## config.mk

```make
export PLATFORM = ihp-sg13g2
export DESIGN_NAME = button_conditioner
export DESIGN_NICKNAME = d
export VERILOG_FILES = /design/src/rtl/button_conditioner.sv
export SDC_FILE = /design/constraint.sdc
export NUM_CORES = 1
export LEC_CHECK = 0
export BUFFER_PORTS_ARGS = -buffer_cell sg13g2_buf_2
export CORE_ASPECT_RATIO = 0.5
export CORE_UTILIZATION = 50
export CTS_CLUSTER_DIAMETER = 100
export CTS_CLUSTER_SIZE = 5
export DETAILED_ROUTE_END_ITERATION = 7
export GPL_TIMING_DRIVEN = 0
export HOLD_SLACK_MARGIN = 0.05
export PLACE_DENSITY_LB_ADDON = 0.08
export RECOVER_POWER = 50
export SLEW_MARGIN = 20
export SYNTH_ARGS = -nofsm -noshare
export SYNTH_HDL_FRONTEND = slang
export SYNTH_SLANG_ARGS = --single-unit
```

## constraint.sdc

```tcl
create_clock -name clk -period 1.2 [get_ports clk]
set_clock_uncertainty 0.2 [all_clocks]
set_input_delay 0.06 -clock clk [delete_from_list [all_inputs] [get_ports clk]]
set_output_delay 0.06 -clock clk [all_outputs]
set_load 0.02 [all_outputs]
```

## src/rtl/button_conditioner.sv

```systemverilog
// Stopwatch input stage: synchronises and debounces three pushbuttons and the countdown switch.
// Buttons become single-cycle press pulses; the switch becomes a clean level.
module button_conditioner #(
  parameter int DEBOUNCE_CYCLES = 1_000_000,
  parameter int CNT_W           = 20
) (
  input  logic clk,
  input  logic reset,
  input  logic btn_start,
  input  logic btn_stop,
  input  logic btn_clear,
  input  logic sw_countdown,
  output logic Start,
  output logic Stop,
  output logic Clear,
  output logic Countdown
);

  localparam int NCH = 4;
  localparam logic [CNT_W-1:0] CNT_MAX = CNT_W'(DEBOUNCE_CYCLES - 1);
  localparam logic [CNT_W-1:0] CNT_ONE = CNT_W'(1);

  // Channel order: 0 start, 1 stop, 2 clear, 3 countdown switch.
  logic [NCH-1:0]   raw;
  logic [NCH-1:0]   q1;
  logic [NCH-1:0]   q2;
  logic [NCH-1:0]   stable;
  logic [NCH-1:0]   accept;
  logic [NCH-1:0]   rise;
  logic [CNT_W-1:0] cnt [NCH];

  assign raw = {sw_countdown, btn_clear, btn_stop, btn_start};

  always_comb begin
    accept = '0;
    rise   = '0;
    for (int i = 0; i < NCH; i++) begin
      accept[i] = (q2[i] != stable[i]) && (cnt[i] == CNT_MAX);
      rise[i]   = accept[i] && q2[i];
    end
  end

  always_ff @(posedge clk or negedge reset) begin
    if (!reset) begin
      q1     <= '0;
      q2     <= '0;
      stable <= '0;
      for (int i = 0; i < NCH; i++) begin
        cnt[i] <= '0;
      end
      Start  <= 1'b0;
      Stop   <= 1'b0;
      Clear  <= 1'b0;
    end else begin
      q1 <= raw;
      q2 <= q1;
      for (int i = 0; i < NCH; i++) begin
        if (q2[i] == stable[i]) begin
          cnt[i] <= '0;
        end else if (accept[i]) begin
          stable[i] <= q2[i];
          cnt[i]    <= '0;
        end else begin
          cnt[i] <= cnt[i] + CNT_ONE;
        end
      end
      // Conflicting presses in one cycle: Clear wins, Start+Stop cancel; losers are dropped.
      Start <= rise[0] && !rise[1] && !rise[2];
      Stop  <= rise[1] && !rise[0] && !rise[2];
      Clear <= rise[2];
    end
  end

  assign Countdown = stable[3];

endmodule

```

## ihp-sg13g2_excerpts/config.mk

```make
# Excerpt of ihp-sg13g2/config.mk
# A value set with ?= is a default, which the design's own settings replace.
export DONT_USE_CELLS += \
sg13g2_lgcp_1 \
sg13g2_sighold \
sg13g2_slgcp_1 \
sg13g2_dfrbp_2
export IO_PLACER_V ?= Metal2
export IO_PLACER_H ?= Metal3
export CORE_MARGIN ?= 17.5
export PLACE_DENSITY ?= 0.65
export MIN_ROUTING_LAYER    ?= Metal2
export MAX_ROUTING_LAYER    ?= Metal5
```

## ihp-sg13g2_excerpts/tech.lef

```lef
# Excerpt of ihp-sg13g2/lef/sg13g2_tech.lef
LAYER Metal1
  TYPE ROUTING ;
  DIRECTION HORIZONTAL ;
  PITCH 0.42 ;
  WIDTH 0.16 ;
END Metal1
LAYER Metal2
  TYPE ROUTING ;
  DIRECTION VERTICAL ;
  PITCH 0.48 ;
  WIDTH 0.20 ;
END Metal2
LAYER Metal3
  TYPE ROUTING ;
  DIRECTION HORIZONTAL ;
  PITCH 0.42 ;
  WIDTH 0.20 ;
END Metal3
LAYER Metal4
  TYPE ROUTING ;
  DIRECTION VERTICAL ;
  PITCH 0.48 ;
  WIDTH 0.20 ;
END Metal4
LAYER Metal5
  TYPE ROUTING ;
  DIRECTION HORIZONTAL ;
  PITCH 0.42 ;
  WIDTH 0.20 ;
END Metal5
# Excerpt of ihp-sg13g2/lef/sg13g2_stdcell.lef
SITE CoreSite
  CLASS CORE ;
  SIZE 0.48 BY 3.78 ;
END CoreSite
```

## ihp-sg13g2_excerpts/setRC.tcl

```tcl
# Excerpt of ihp-sg13g2/setRC.tcl
# Resistance in kohm and capacitance in pF, per um of wire. Final timing uses extracted values instead.
set_layer_rc -layer Metal2 -resistance 2.53519E-03 -capacitance 1.69121E-04
set_layer_rc -layer Metal3 -resistance 1.54329E-03 -capacitance 1.82832E-04
set_layer_rc -layer Metal4 -resistance 6.31424E-04 -capacitance 1.66454E-04
set_layer_rc -layer Metal5 -resistance 6.84051E-04 -capacitance 8.57431E-05
set_wire_rc -signal -resistance 2.07259E-03 -capacitance 1.73072E-04
set_wire_rc -clock -resistance 2.48603E-03 -capacitance 1.44812E-04
```

## ihp-sg13g2_excerpts/cells.lib

```liberty
/* An excerpt, not the whole library; the values are those that the flow read. Cells: for some kinds
   of gate, the type with the most instances after synthesis of run 1. Some cells of the worst setup
   path after layout of run 1 are included. Delay tables are given for some arcs of that path, cut
   to the rows and columns near its slews and loads. Of an arc's conditions, only those that set its
   delay on the path are kept. Everything else is left out. */
/* ihp-sg13g2/lib/sg13g2_stdcell_typ_1p20V_25C.lib */
library (sg13g2_stdcell_typ_1p20V_25C) {
  delay_model : table_lookup;
  capacitive_load_unit (1,pf);
  leakage_power_unit : "1pW";
  time_unit : "1ns";
  voltage_unit : "1V";
  input_threshold_pct_fall : 50;
  input_threshold_pct_rise : 50;
  nom_temperature : 25;
  nom_voltage : 1.2;
  output_threshold_pct_fall : 50;
  output_threshold_pct_rise : 50;
  slew_lower_threshold_pct_fall : 20;
  slew_lower_threshold_pct_rise : 20;
  slew_upper_threshold_pct_fall : 80;
  slew_upper_threshold_pct_rise : 80;
  operating_conditions (sg13g2_stdcell_typ_1p20V_25C) {
    process : 1;
    temperature : 25;
    voltage : 1.2;
  }
  lu_table_template (TIMING_DELAY_7x7ds1) {
    variable_1 : input_net_transition;
    variable_2 : total_output_net_capacitance;
  }
  cell (sg13g2_buf_2) {
    area : 9.072;
    pin (X) {
      direction : "output";
      function : "A";
      timing () {
        related_pin : "A";
        timing_sense : positive_unate;
        timing_type : combinational;
        cell_rise (TIMING_DELAY_7x7ds1) {
          index_1 ("0.0966, 0.174");
          index_2 ("0.001, 0.0468");
          values ( \
            "0.0935084, 0.164723", \
            "0.117733, 0.190429" \
          );
        }
      }
    }
    pin (A) {
      direction : "input";
      capacitance : 0.00261926;
    }
  }
  cell (sg13g2_dfrbpq_1) {
    area : 48.9888;
    cell_leakage_power : 510.516;
    pin (Q) {
      direction : "output";
      function : "IQ";
      timing () {
        related_pin : "CLK";
        timing_sense : non_unate;
        timing_type : rising_edge;
        cell_rise (TIMING_DELAY_7x7ds1) {
          index_1 ("0.0186, 0.0966, 0.174");
          index_2 ("0.0234, 0.039");
          values ( \
            "0.221556, 0.264872", \
            "0.259702, 0.303134", \
            "0.28525, 0.328671" \
          );
        }
      }
    }
    pin (CLK) {
      direction : "input";
      capacitance : 0.00276968;
    }
    pin (D) {
      direction : "input";
      capacitance : 0.00141962;
    }
    pin (RESET_B) {
      direction : "input";
      capacitance : 0.00508666;
    }
    ff (IQ,IQN) {
      clear : "RESET_B'";
      clocked_on : "CLK";
      next_state : "D";
    }
  }
  cell (sg13g2_inv_1) {
    area : 5.4432;
    cell_leakage_power : 63.0032;
    pin (Y) {
      direction : "output";
      function : "!(A)";
    }
    pin (A) {
      direction : "input";
      capacitance : 0.00286745;
    }
  }
  cell (sg13g2_mux2_1) {
    area : 18.144;
    pin (X) {
      direction : "output";
      function : "(!S*A0)+(S*A1)";
      timing () {
        related_pin : "S";
        timing_sense : negative_unate;
        timing_type : combinational;
        when : "(A0 * !A1)";
        cell_fall (TIMING_DELAY_7x7ds1) {
          index_1 ("0.0186, 0.0966");
          index_2 ("0.001, 0.0234, 0.039");
          values ( \
            "0.138607, 0.204684, 0.240811", \
            "0.171992, 0.237997, 0.274246" \
          );
        }
      }
    }
    pin (A0) {
      direction : "input";
      capacitance : 0.00278055;
    }
    pin (A1) {
      direction : "input";
      capacitance : 0.00288461;
    }
    pin (S) {
      direction : "input";
      capacitance : 0.00505031;
    }
  }
  cell (sg13g2_nand2_1) {
    area : 7.2576;
    cell_leakage_power : 81.2456;
    pin (Y) {
      direction : "output";
      function : "!(A*B)";
    }
    pin (A) {
      direction : "input";
      capacitance : 0.00288593;
    }
    pin (B) {
      direction : "input";
      capacitance : 0.00297812;
    }
  }
  cell (sg13g2_nand4_1) {
    area : 10.8864;
    pin (Y) {
      direction : "output";
      function : "!(A*B*C*D)";
      timing () {
        related_pin : "B";
        timing_sense : negative_unate;
        timing_type : combinational;
        cell_fall (TIMING_DELAY_7x7ds1) {
          index_1 ("0.0966, 0.174, 0.3294");
          index_2 ("0.001, 0.0234");
          values ( \
            "0.0971045, 0.281225", \
            "0.115536, 0.311595", \
            "0.142168, 0.366828" \
          );
        }
      }
    }
    pin (A) {
      direction : "input";
      capacitance : 0.00287103;
    }
    pin (B) {
      direction : "input";
      capacitance : 0.00301034;
    }
    pin (C) {
      direction : "input";
      capacitance : 0.00302907;
    }
    pin (D) {
      direction : "input";
      capacitance : 0.00299934;
    }
  }
  cell (sg13g2_nor2_1) {
    area : 7.2576;
    cell_leakage_power : 82.9235;
    pin (Y) {
      direction : "output";
      function : "!(A+B)";
    }
    pin (A) {
      direction : "input";
      capacitance : 0.00304068;
    }
    pin (B) {
      direction : "input";
      capacitance : 0.00291906;
    }
  }
  cell (sg13g2_nor4_2) {
    area : 21.7728;
    pin (Y) {
      direction : "output";
      function : "!(A+B+C+D)";
      timing () {
        related_pin : "A";
        timing_sense : negative_unate;
        timing_type : combinational;
        cell_rise (TIMING_DELAY_7x7ds1) {
          index_1 ("0.0186, 0.0966");
          index_2 ("0.001, 0.0468");
          values ( \
            "0.111204, 0.386114", \
            "0.13666, 0.41212" \
          );
        }
      }
      timing () {
        related_pin : "C";
        timing_sense : negative_unate;
        timing_type : combinational;
        cell_rise (TIMING_DELAY_7x7ds1) {
          index_1 ("0.0966, 0.174, 0.3294");
          index_2 ("0.001, 0.0468, 0.078");
          values ( \
            "0.115165, 0.392629, 0.577629", \
            "0.13108, 0.416917, 0.602156", \
            "0.153907, 0.466131, 0.653109" \
          );
        }
      }
    }
    pin (A) {
      direction : "input";
      capacitance : 0.00575888;
    }
    pin (B) {
      direction : "input";
      capacitance : 0.00571716;
    }
    pin (C) {
      direction : "input";
      capacitance : 0.00567206;
    }
    pin (D) {
      direction : "input";
      capacitance : 0.00553397;
    }
  }
  cell (sg13g2_xnor2_1) {
    area : 14.5152;
    cell_leakage_power : 194.767;
    pin (Y) {
      direction : "output";
      function : "!(A^B)";
    }
    pin (A) {
      direction : "input";
      capacitance : 0.00562179;
    }
    pin (B) {
      direction : "input";
      capacitance : 0.00508831;
    }
  }
}
```

After elaboration in Yosys (flattened, before gate mapping)
Index checks and enable logic that the tools add are counted.
- register bits: 95
- bits of input ports: 6
- output and inout port bits: 4
- $add $sub $neg: 4
- equal/unequal tests: 12
- muxes and demuxes: 8
- bitwise gates (word level): 4
- reductions and logical operators: 18
- operators by type and width (operator ; count):
    20-bit two-way mux ; 8
    20-bit by 1-bit adder with 20-bit output, second input constant ; 4
    20-bit == test, second input constant ; 4
    1-bit logical AND ; 11
    2-bit AND reduction ; 4
    1-bit == test ; 4
    1-bit inequality test ; 4
    1-bit inverter ; 4
    1-bit logical NOT ; 3

Logic depth before layout (Yosys ltp)
Gate-level depths: netlist of run 1.
- depth after elaboration: 6
- mapped depth: 7
- depth with buffers taken out: 4

Least setup slack after synthesis of run 1
No wires, ideal clock.
- path kind: register -> register
- start point: register cnt[20] (netlist bit)
- end point: register cnt[38] (netlist bit)
- setup time: 0.139 ns
- arrival: 0.966 ns
- slack: -0.105 ns
- stages on the path, launching flop included: 7
- buffers on the path: 2
- clock period less this slack: 1.305 ns
- path through: dfrbpq_1 buf_4 nand4_1 buf_4 nor4_2 mux2_1 nor4_1
- cells in the longest elaborated chain, start to end: 4
- elaborated cells on any way between the ends: 5
- ends and longest elaborated chain (element ; line ; RTL):
    start: declaration ; 30 ; logic [CNT_W-1:0] cnt [NCH];
    start signal: indexed assignment ; 64 ; cnt[i] <= cnt[i] + CNT_ONE;
    parallel branches: the longest is 2 deep, another holds 20-bit by 1-bit adder with 20-bit output ; -- ;
    20-bit two-way mux (*) ; 60 ; end else if (accept[i]) begin
    20-bit two-way mux (*) ; 58 ; if (q2[i] == stable[i]) begin
Every way passes the cells marked *.
A chain may end at the register's enable or synchronous reset.

Worst setup path after layout of run 1
- start point: register cnt[29] (netlist bit)
- end point: register cnt[39] (netlist bit)
The elaborated chain is that of the path after synthesis.

The excerpt's cells in the synthesized netlist of run 1
- instances and area (cell ; count ; area (µm²)):
    dfrbpq_1 ; 95 ; 4653.9
    nor2_1 ; 80 ; 580.6
    xnor2_1 ; 52 ; 754.8
    nand2_1 ; 25 ; 181.4
    inv_1 ; 25 ; 136.1
    nand4_1 ; 21 ; 228.6
    mux2_1 ; 9 ; 163.3
    buf_2 ; 7 ; 63.5
    nor4_2 ; 3 ; 65.3
    other types (20) ; 158 ; 1687.4
    all cells ; 475 ; 8515.0

Cell delays on the worst setup path of the routed design of run 1
Extracted parasitics: loads include the wires, and delays are computed at the effective capacitance, not at the whole load.
- path kind: register -> register
- clock arrival at the launching flip-flop: 0.2941 ns
- arc by arc (cell ; pins ; edges ; wire delay to the input (ns) ; input slew (ns) ; load capacitance (pF) ; cell delay (ns) ; arrival at the output (ns)):
    dfrbpq_1 ; CLK->Q ; rise->rise ; 0.0000 ; 0.0300 ; 0.0311 ; 0.2484 ; 0.5424
    nand4_1 ; B->Y ; rise->fall ; 0.0004 ; 0.1318 ; 0.0162 ; 0.2338 ; 0.7767
    nor4_2 ; C->Y ; fall->rise ; 0.0002 ; 0.2109 ; 0.0069 ; 0.1740 ; 0.9509
    buf_2 ; A->X ; rise->rise ; 0.0001 ; 0.1366 ; 0.0187 ; 0.1337 ; 1.0847
    mux2_1 ; S->X ; rise->fall ; 0.0002 ; 0.0516 ; 0.0075 ; 0.1719 ; 1.2568
    nor4_2 ; A->Y ; fall->rise ; 0.0001 ; 0.0464 ; 0.0017 ; 0.1243 ; 1.3812
- arrival: 1.3812 ns
- required time: 1.1618 ns
- slack: -0.2194 ns

==> results by group, run 1 <==
Drt
  – Final ANT Viol Nets: 0
  – DRT iter0 DRCs: 98
  – Total routed wirelength: 13900 microns
  – Vias: 3616
  – Post-route DRC: 0
  – Per-cell routed wire length: 22.1 microns
  – Vias per inst: 5.74
  – First-pass DRT Iterations: 4

Finish
  – Share of cells above drive strength 1: 26.0%
  – Post-layout nets: between 600 and 700
  – Synthesis-to-finish area growth: 31.9%
  – FILL cells: between 700 and 800
  – Fin util: 67.3%
  – Fin area: 11200 sq um
  – Ant diodes: 0

Worst setup path
  – Crit path DAT: 1.38 ns
  – Most used cell, CP: nor4_2
  – Setup Crit Path Kind: flop to flop
  – Worst r2r path cells: 5
  – Cell depth of the worst setup path: 5
  – CP peak stage delay: 0.25 ns
  – Crit end category: flop
  – CP cell instances: nand4_1 -> nor4_2 -> buf_2 -> mux2_1 -> nor4_2
  – Critical path peak fanout: 5
  – CP max stage cell: dfrbpq_1
  – Worst path required time: between 1 and 1.5 ns
  – CP top delay family: simple AND/OR/NAND/NOR gates
  – CP startpoint kind: flop
  – Crit path buf inv count: 1

Outcome
  – Failing checks: max-fanout violations, negative setup slack
  – Status: finished with violations

Floorplanning
  – Die W: 220 microns
  – Initial Util: 51.1%
  – Full die area: 27900 sq um
  – Die height: 127 microns
  – Core area: 16700 sq um
  – Num ports: 10
  – Row cnt: 24
  – Tapcells: 0

STA
  – Final Cycle Share: 118%
  – Max Slew Vio Count: 0
  – Final setup vio count: 47
  – Max-fanout violation count: 1
  – Measured slew at the worst slew-check pin: 0.230 ns
  – Final WS setup: -0.219 ns
  – Headroom to the max-slew limit: 90.8%
  – Minimum clock period after layout: 1.42 ns
  – Worst hold slack: 0.0458 ns
  – Max Clk Rate: 705 MHz
  – RSZ-0062 raised after global routing: yes
  – Hold Violations, Final: 0

Job
  – Max_cap viols: 0

Yosys
  – Synth top area cells: dfrbpq_1 55%, xnor2_1 8.9%, nor2_1 6.8%, nand4_1 2.7%, nor4_1 2.6%
  – Share of the synthesized area in the top cell type: between 50% and 60%
  – Synthesized flop and latch total: 95
  – Syn. warnings: 1
  – Post-synth top area cell: dfrbpq_1
  – Syn Area/Cell: 17.9 sq um
  – Post-Syn Nets: roughly 480
  – Primary FF master, synth: dfrbpq_1
  – Netlist cell types: 29
  – Syn Std Cell Area: 8510 sq um
  – Mapped Cells: 475
  – Register area share after synthesis: a little over half

Clocking
  – Clock Tree Buf Depth: 2
  – CTS sink count: 95
  – CTS root buf: buf_8
  – TritonCTS buffer count: 17
  – CTS tree: done
  – CTS clock-pin slew for the worst setup and hold paths: 0.03 ns
  – Clock Latency Late Sink: 0.30 ns
  – H-tree Lvls: 4

GRT
  – Initial antenna violation count: 0
  – Vias in the first global route: 3634
  – Pin count of the biggest net entering global routing: 17
  – Total global-route track usage: 6.52%
  – First-pass GRT wire length: between 20000 and 25000 microns
  – GR Overflow Total: 0

Power
  – Tot Pwr: 7.67 mW
  – Power Density: 683 nW/um^2
  – Largest vdd supply drop: 7420 uV
  – Leakage: 424 nW

Placement
  – Post-DP HPWL: between 8000 and 9000 microns
  – Port Buffers: 9
  – GP Congestion: 0.437
  – Post-DP Area: 8900 sq um
  – Setup WS pre-CTS: -0.294 ns

Hold path
  – Min-Delay Path Class: input port to asynchronous set/reset pin
[stage by stage]
step           instances  TNS, ns
2_1_floorplan        475   -0.278
4_1_cts              594    -5.04
3_5_place_dp         512   -12.44
5_1_grt              630    -8.07
3_3_place_gp         484   -52.81
6_report             630    -4.21
[state kept, by name, summed over array words and instances (netlist names)]
register,cells
q2,4
q1,4
stable,4
Stop,1
Start,1
cnt,80
Clear,1
[per-layer routing]
layer	wire length, microns	GRT usage (%)
Metal3	5530	10.0
Metal5	0	0
Metal2	8240	16.9
Metal4	161	0.0492
[layout make-up]
type | instances | area, sq um | share of cell area [%]
sequential | 95 | 4720 | 42.0
inverter | 25 | 136 | 1.21
buffer | 20 | 249 | 2.21
clock inverter | 1 | 5.44 | 0.0485
multi-input combinational | 325 | 3820 | 34.0
timing repair buffer | 133 | 1450 | 12.9
clock buffer | 31 | 851 | 7.58
[worst paths after layout]
| path | start | to | slack [ns] |
|---|---|---|---|
| max | cnt[29]$_DFF_PN0_ | cnt[39]$_DFF_PN0_ | -0.22 |
| min | reset | cnt[9]$_DFF_PN0_ | 0.05 |
| max reg2reg | cnt[29]$_DFF_PN0_ | cnt[39]$_DFF_PN0_ | -0.22 |
| min reg2reg | cnt[18]$_DFF_PN0_ | cnt[18]$_DFF_PN0_ | 0.12 |
| max in group asynchronous | reset | cnt[60]$_DFF_PN0_ | 0.28 |
| min in group clk | cnt[18]$_DFF_PN0_ | cnt[18]$_DFF_PN0_ | 0.12 |
[tightest hold or removal path, cell delays in order]
cell and delay (ns):
buf_2 0.05, buf_1 0.13, buf_1 0.17
[timing repair]
| item | in CTS | in global routing |
|---|---|---|
| setup buffers | 42 | 45 |
| setup endpoints to repair | 65 | 73 |
| gates resized for setup | 71 | 69 |
| hold buffers | 13 | 0 |
| pin swaps | 39 | 50 |
| endpoints found under the hold margin | 10 | 0 |
[cells in the mapped netlist (2+ instances only)]
library cell / number
buf_4: 6
buf_2: 7
nor4_2: 3
and3_1: 2
or2_1: 2
nor4_1: 20
or4_1: 7
and2_1: 2
nor2b_1: 6
buf_1: 16
and4_1: 6
a21o_1: 3
inv_1: 25
xnor2_1: 52
o21ai_1: 12
nand2b_1: 5
nand4_1: 21
nor2_1: 80
xor2_1: 12
nand3_1: 15
or3_1: 9
nand3b_1: 2
mux2_1: 9
dfrbpq_1: 95
a21oi_1: 12
nor3_1: 19
nand2_1: 25
[cells in the final DEF (no fill, tap or decap)]
cell,n
buf_1,102
nor2_1,63
dfrbpq_1,60
xnor2_1,52
dfrbpq_2,35
inv_1,26
nand2_1,25
buf_2,22
nand4_1,21
nor4_2,20
buf_8,18
buf_16,18
nor2_2,17
nand3_1,15
nor3_2,15
dlygate4sd3_1,13
o21ai_1,12
xor2_1,12
buf_4,11
or3_1,9
mux2_1,9
or4_1,7
a21oi_1,7
nor2b_1,6
and4_1,6
a21oi_2,5
nand2b_1,5
nor3_1,4
nor4_1,3
nand3b_1,2
and3_2,2
or2_1,2
a21o_1,2
and2_1,2
a21o_2,1
a221oi_1,1
[logic make-up (layout without fill, tap and decap cells)]
kind of cell,count (synthesis),in the layout,synth area share (%)
AOI/OAI and AO/OA,28,28,3.17
xor gates and xnor gates,64,64,10.9
buffers and inverters,55,210,5.01
DFF,95,95,54.7
muxes,9,9,1.92
and+or+nand+nor,224,224,24.3
[power by group]
part           internal [mW]  switching, mW  total, mW
clock                   2.13          0.989       3.12
combinational         0.0827          0.115      0.197
sequential              4.34         0.0163       4.35
total                   6.55           1.12       7.67
Note: power is estimated with default switching activity, not from simulation.
==> inputs of run 2 (changes only) <==
--- a/config.mk
+++ b/config.mk
@@ -15,6 +15,7 @@
 export HOLD_SLACK_MARGIN = 0.05
 export PLACE_DENSITY_LB_ADDON = 0.08
 export RECOVER_POWER = 50
+export SKIP_LAST_GASP = 1
 export SLEW_MARGIN = 20
 export SYNTH_ARGS = -nofsm -noshare
 export SYNTH_HDL_FRONTEND = slang
==> run 2 against run 1 <==
The flow still finishes with violations (max-fanout violations, negative setup slack); register-to-register slack improved by 0.02 ns; design area barely moved; total power barely moved; hold slack got worse by 0.00084 ns; non-clock buffer count rose by 1; critical path depth rose by 2; critical path type unchanged; largest cell class unchanged.
==> results by group, run 2 (synthesized netlist as in run 1, its figures left out) <==
Worst setup path
  – Setup Crit Path Kind: flop to flop
  – R2r endpoint: cnt[39]$_DFF_PN0_
  – CP startpoint kind: flop
  – Worst r2r path cells: 7
  – Most used cell, CP: nor4_2
  – R2R Path Start: cnt[23]$_DFF_PN0_
  – CP max stage cell: dfrbpq_2
  – Worst setup startpoint: cnt[23]$_DFF_PN0_
  – Critical path peak fanout: 3
  – Crit path DAT: 1.36 ns
  – Worst path required time: 1.16 ns
  – CP peak stage delay: 0.20 ns
  – Setup crit end: cnt[39]$_DFF_PN0_
  – R2R Setup Slk: -0.20 ns
  – Crit end category: flop
  – CP cell instances: nand4_1 -> buf_4 -> buf_8 -> nor4_2 -> buf_2 -> mux2_1 -> nor4_2

GRT
  – Initial antenna violation count: 0
  – Pin count of the biggest net entering global routing: 17
  – Vias in the first global route: 3639
  – First-pass GRT wire length: 21400 microns
  – GR Overflow Total: 0
  – Total global-route track usage: 6.53%

Drt
  – Vias: 3627
  – Post-route DRC: 0
  – Per-cell routed wire length: 22.1 microns
  – Total routed wirelength: 14000 microns
  – First-pass DRT Iterations: 4
  – Final ANT Viol Nets: 0
  – Vias per inst: 5.75
  – DRT iter0 DRCs: between 100 and 150
  – Wire length on Metal2: 8240 microns
  – DR WL Metal4: roughly 220 microns
  – WL Metal3: 5500 microns

Finish
  – Post-layout nets: 624
  – Ant diodes: 0
  – Register area: 4720 sq um
  – Multi-input gate area: 3810 sq um
  – Fin area: 11200 sq um
  – Most common cell after layout, fill and taps aside: buf_1
  – Largest reg by FF count: cnt
  – Finished Layout Cells: 631
  – Share of cells above drive strength 1: roughly a quarter
  – Largest register FFs: 80
  – FILL cells: 734
  – Commonest cells after routing, fill and taps aside: 104 x buf_1, 63 x nor2_1, 59 x dfrbpq_1
  – Synthesis-to-finish area growth: 32.0%

Hold path
  – Min-Delay Path Class: input port to asynchronous set/reset pin

STA
  – Final WS setup: -0.199 ns
  – Worst hold slack: 0.0450 ns
  – Hold Violations, Final: 0
  – Final setup vio count: 47
  – Max Slew Vio Count: 0
  – Max Clk Rate: 715 MHz
  – Max-fanout violation count: 1
  – Measured slew at the worst slew-check pin: 0.230 ns
  – Headroom to the max-slew limit: slightly above 90%
  – Final Cycle Share: 117%
  – Minimum clock period after layout: 1.40 ns
  – RSZ-0062 raised after global routing: yes

Floorplanning
  – Die height: 127 microns
  – Die W: 220 microns
  – Full die area: 27900 sq um
  – Row cnt: 24
  – Tapcells: 0
  – Num ports: 10
  – Core area: 16700 sq um
  – Initial Util: 51.1%

Clocking
  – TritonCTS buffer count: 17
  – H-tree Lvls: 4
  – CTS tree: done
  – Clock Latency Late Sink: around 0.29 ns
  – CTS root buf: buf_8
  – CTS clock-pin slew for the worst setup and hold paths: 0.03 ns
  – CTS sink count: 95
  – Clock Tree Buf Depth: 2

Outcome
  – Failing checks: max-fanout violations, negative setup slack
  – Status: finished with violations

Power
  – Tot Pwr: ~7.7 mW
  – Net Sw Frac: 14.6%
  – Clock share of power: 40.7%
  – Net Switching: 1.12 mW
  – Int Pwr: 6.55 mW
  – Comb power frac: roughly 2.6%
  – Power Density: ~680 nW/um^2
  – Largest vdd supply drop: 7400 uV
  – Leakage: 424 nW
  – Sequential share of power: 56.8%

Placement
  – Port Buffers: 9
  – Total placed cells including tap cells: 512
  – Post-DP Area: between 8000 and 9000 sq um
  – GP Congestion: 0.437
  – Post-DP HPWL: approximately 8400 microns

Job
  – Max_cap viols: 0
==> run 2: how the worst min path moves through the flow <==
stage / from / to / depth (start not counted)
CTS: reset / cnt[9]$_DFF_PN0_ / 3
global route: reset / cnt[17]$_DFF_PN0_ / 3
floorplan: btn_start / q1[0]$_DFF_PN0_ / 0
finish: reset / cnt[9]$_DFF_PN0_ / 3
detailed placement: btn_start / q1[0]$_DFF_PN0_ / 1
global placement: sw_countdown / q1[3]$_DFF_PN0_ / 1
==> run 2: what timing repair did <==
item | in CTS | in global routing
setup buffers | 42 | 45
setup endpoints to repair | 65 | 73
hold buffers | 13 | 0
resized for setup | 68 | 71
pin swaps | 38 | 49
hold endpoints to repair | 10 | 0
==> run 2: per-layer routing <==
layer   global-route usage (%)  vias to the layer above  part of all wire, %
Metal3                    10.1                       54                   39
Metal5                       0                        -                    0
Metal2                    16.9                     1584                   59
Metal1                       -                     1989                    -
Metal4                  0.0492                        0                  1.6
==> run 2: metrics by stage <==
step	utilization, %	setup slack [ns]	setup TNS, ns
final	67.4	-0.199	-4.35
after global routing	67.4	-0.288	-8.41
after CTS	63.9	-0.192	-5.10
after detailed placement	53.4	-0.294	-12.44
after global placement	52.1	-0.536	-52.81
after floorplan	-	-0.0370	-0.278
==> run 2: worst max-delay path: cells and delay by family (launching register included) <==
kind	cells	cell delay, ns
multiplexers	1	0.17
AND/OR/NAND/NOR	3	0.36
buffers and inverters	3	0.33
flip-flops	1	0.20
==> run 2: final cells by class <==
class	count	share of cell area, %
Multi-Input combinational cell	325	33.9
Timing Repair Buffer	134	13.0
Buffer	20	2.21
Sequential cell	95	42.0
Inverter	25	1.21
Clock inverter	1	0.0484
Clock buffer	31	7.57
==> run 2: power by group through the flow <==
stage	combinational (mW)	sequential, mW	clock [mW]
after global placement	0.131	4.40	0
after CTS	0.189	4.35	3.16
after detailed placement	0.149	4.39	0
after floorplan	0.0686	4.39	0
after global routing	0.220	4.35	3.29
final	0.198	4.35	3.12
==> inputs of run 3 (changes only) <==
--- a/config.mk
+++ b/config.mk
@@ -7,7 +7,7 @@
 export LEC_CHECK = 0
 export BUFFER_PORTS_ARGS = -buffer_cell sg13g2_buf_2
 export CORE_ASPECT_RATIO = 0.5
-export CORE_UTILIZATION = 50
+export CORE_UTILIZATION = 30
 export CTS_CLUSTER_DIAMETER = 100
 export CTS_CLUSTER_SIZE = 5
 export DETAILED_ROUTE_END_ITERATION = 7
==> constraint.sdc (replaced) <==
create_clock -name clk -period 1.1 [get_ports clk]
set_clock_uncertainty 0.2 [all_clocks]
set_input_delay 0.055 -clock clk [delete_from_list [all_inputs] [get_ports clk]]
set_output_delay 0.055 -clock clk [all_outputs]
set_load 0.02 [all_outputs]
==> run 3 against run 2 <==
The flow still finishes with violations (max-fanout violations, negative setup slack); global-route usage is 1.7 points lower; via count is 1.9% lower; core utilization is 27 points lower; cell count is 0.48% lower; design area is 1.1% higher; critical path depth stayed put; flip-flop and latch count stayed put; combinational power is 15% higher; first-iteration DRC count is 56% higher; register-to-register slack worse by 0.08 ns; critical path type unchanged.
==> results by group, run 3 (synthesized netlist as in run 1, its figures left out) <==
Outcome
  – Status: finished with violations
  – Failing checks: max-fanout violations, negative setup slack

STA
  – Headroom to the max-slew limit: 89.9%
  – Final setup vio count: 65
  – Hold Violations, Final: 0
  – Max Clk Rate: 726 MHz
  – Max Slew Vio Count: 0
  – RSZ-0062 raised after global routing: yes
  – Final Cycle Share: 125%
  – Minimum clock period after layout: 1.38 ns
  – Max-fanout violation count: 1
  – Final WS setup: -0.277 ns
  – Measured slew at the worst slew-check pin: roughly 0.25 ns

Drt
  – Per-cell routed wire length: 23.6 microns
  – Final ANT Viol Nets: 0
  – Vias per inst: 5.66
  – Total routed wirelength: 14800 microns
  – Vias: 3557
  – Post-route DRC: 0
  – DRT iter0 DRCs: between 150 and 200
  – First-pass DRT Iterations: 4

GRT
  – Pin count of the biggest net entering global routing: 17
  – First-pass GRT wire length: 24200 microns
  – Total global-route track usage: 4.87%
  – Vias in the first global route: slightly below 4000
  – Initial antenna violation count: 0
  – GR Overflow Total: 0

Floorplanning
  – Die height: 154 microns
  – Die W: around 270 microns
  – Full die area: 42100 sq um
  – Tapcells: 0
  – Initial Util: 30.6%
  – Num ports: 10
  – Row cnt: 31
  – Core area: 27800 sq um

Power
  – Power Density: 741 nW/um^2
  – Leakage: ~1100 nW
  – Largest vdd supply drop: between 10000 and 15000 uV
  – Tot Pwr: 8.42 mW

Clocking
  – Clock Tree Buf Depth: 2
  – CTS sink count: 95
  – Clock Latency Late Sink: ~0.30 ns
  – TritonCTS buffer count: 17
  – CTS root buf: buf_8
  – CTS clock-pin slew for the worst setup and hold paths: 0.03 ns
  – CTS tree: done
  – H-tree Lvls: 4

Worst setup path
  – CP peak stage delay: 0.19 ns
  – Crit end category: flop
  – Crit path DAT: ~1.3 ns
  – CP max stage cell: dfrbpq_2
  – CP cell instances: nand4_1 -> buf_4 -> buf_8 -> nor4_2 -> buf_2 -> mux2_1 -> nor4_2
  – Critical path peak fanout: 3
  – Most used cell, CP: nor4_2
  – Setup Crit Path Kind: flop to flop
  – Worst path required time: 1.06 ns
  – CP startpoint kind: flop

Finish
  – FILL cells: between 1500 and 2000
  – Fin area: 11400 sq um
  – Most common cell after layout, fill and taps aside: buf_1
  – Synthesis-to-finish area growth: 33.5%
  – Ant diodes: 0
  – Share of cells above drive strength 1: 27.1%
  – Commonest cells after routing, fill and taps aside: 94 x buf_1, 63 x dfrbpq_1, 62 x nor2_1
  – Largest reg by FF count: cnt
  – Largest register FFs: 80
  – Finished Layout Cells: ~630
  – Post-layout nets: between 600 and 700

Placement
  – Total placed cells including tap cells: 510
  – Port Buffers: 9
  – Post-DP Area: 8980 sq um
  – Post-DP HPWL: 9490 microns
  – GP Congestion: 0.440

Job
  – Max_cap viols: 0

Hold path
  – Min-Delay Path Class: input port to asynchronous set/reset pin
==> run 3: worst paths after layout <==
check | cells after the start | slack, ns | start | to
worst max-delay path | 7 | -0.28 | cnt[20]$_DFF_PN0_ | cnt[38]$_DFF_PN0_
max in group asynchronous | 5 | 0.10 | reset | cnt[76]$_DFF_PN0_
worst max register to register | 7 | -0.28 | cnt[20]$_DFF_PN0_ | cnt[38]$_DFF_PN0_
min in group clk | 2 | 0.12 | cnt[18]$_DFF_PN0_ | cnt[18]$_DFF_PN0_
worst min register to register | 2 | 0.12 | cnt[18]$_DFF_PN0_ | cnt[18]$_DFF_PN0_
worst min-delay path | 3 | 0.07 | reset | cnt[55]$_DFF_PN0_
==> run 3: timing repair <==
action / in CTS / in global routing
hold buffers: 12 / 0
pin swaps: 56 / 47
setup buffers: 52 / 32
gates resized for setup: 98 / 39
setup endpoints to repair: 86 / 74
hold endpoints to repair: 8 / 0
==> run 3: layout make-up <==
cell class	count	area, sq um	share of cell area (%)
Inverter	25	136	1.20
Clock inverter	1	5.44	0.0479
Sequential cell	95	4710	41.5
Timing Repair Buffer	129	1520	13.3
Clock buffer	31	851	7.49
Multi-Input combinational cell	325	3840	33.8
Buffer	22	303	2.67
==> run 3: where the power goes <==
part,switching [mW],internal [mW]
Combinational,0.129,0.0985
Sequential,0.0217,4.73
Clock,1.12,2.32
Total,1.27,7.15
==> run 3: stage by stage <==
stage	hold WS, ns	utilization [%]	setup WS (ns)	setup TNS (ns)
CTS	0.0829	39.7	-0.325	-12.03
global route	0.115	40.8	-0.369	-15.91
finish	0.0743	40.8	-0.277	-10.99
detailed placement	-0.0534	32.3	-0.557	-28.66
global placement	-0.0537	31.6	-0.720	-76.81
floorplan	-0.113	-	-0.137	-2.86
==> run 3: layer usage <==
layer,vias to the layer above,global-route usage (%),wire length (microns)
Metal5,-,0,0
Metal4,0,0,55
Metal3,16,8.75,6870
Metal2,1563,10.9,7880
Metal1,1978,-,-
==> run 3: critical path: cells and delay by family, from the launching register on <==
kind,cells,cell delay (ns)
buf+inv,3,0.31
flops,1,0.19
mux,1,0.16
simple gates,3,0.38
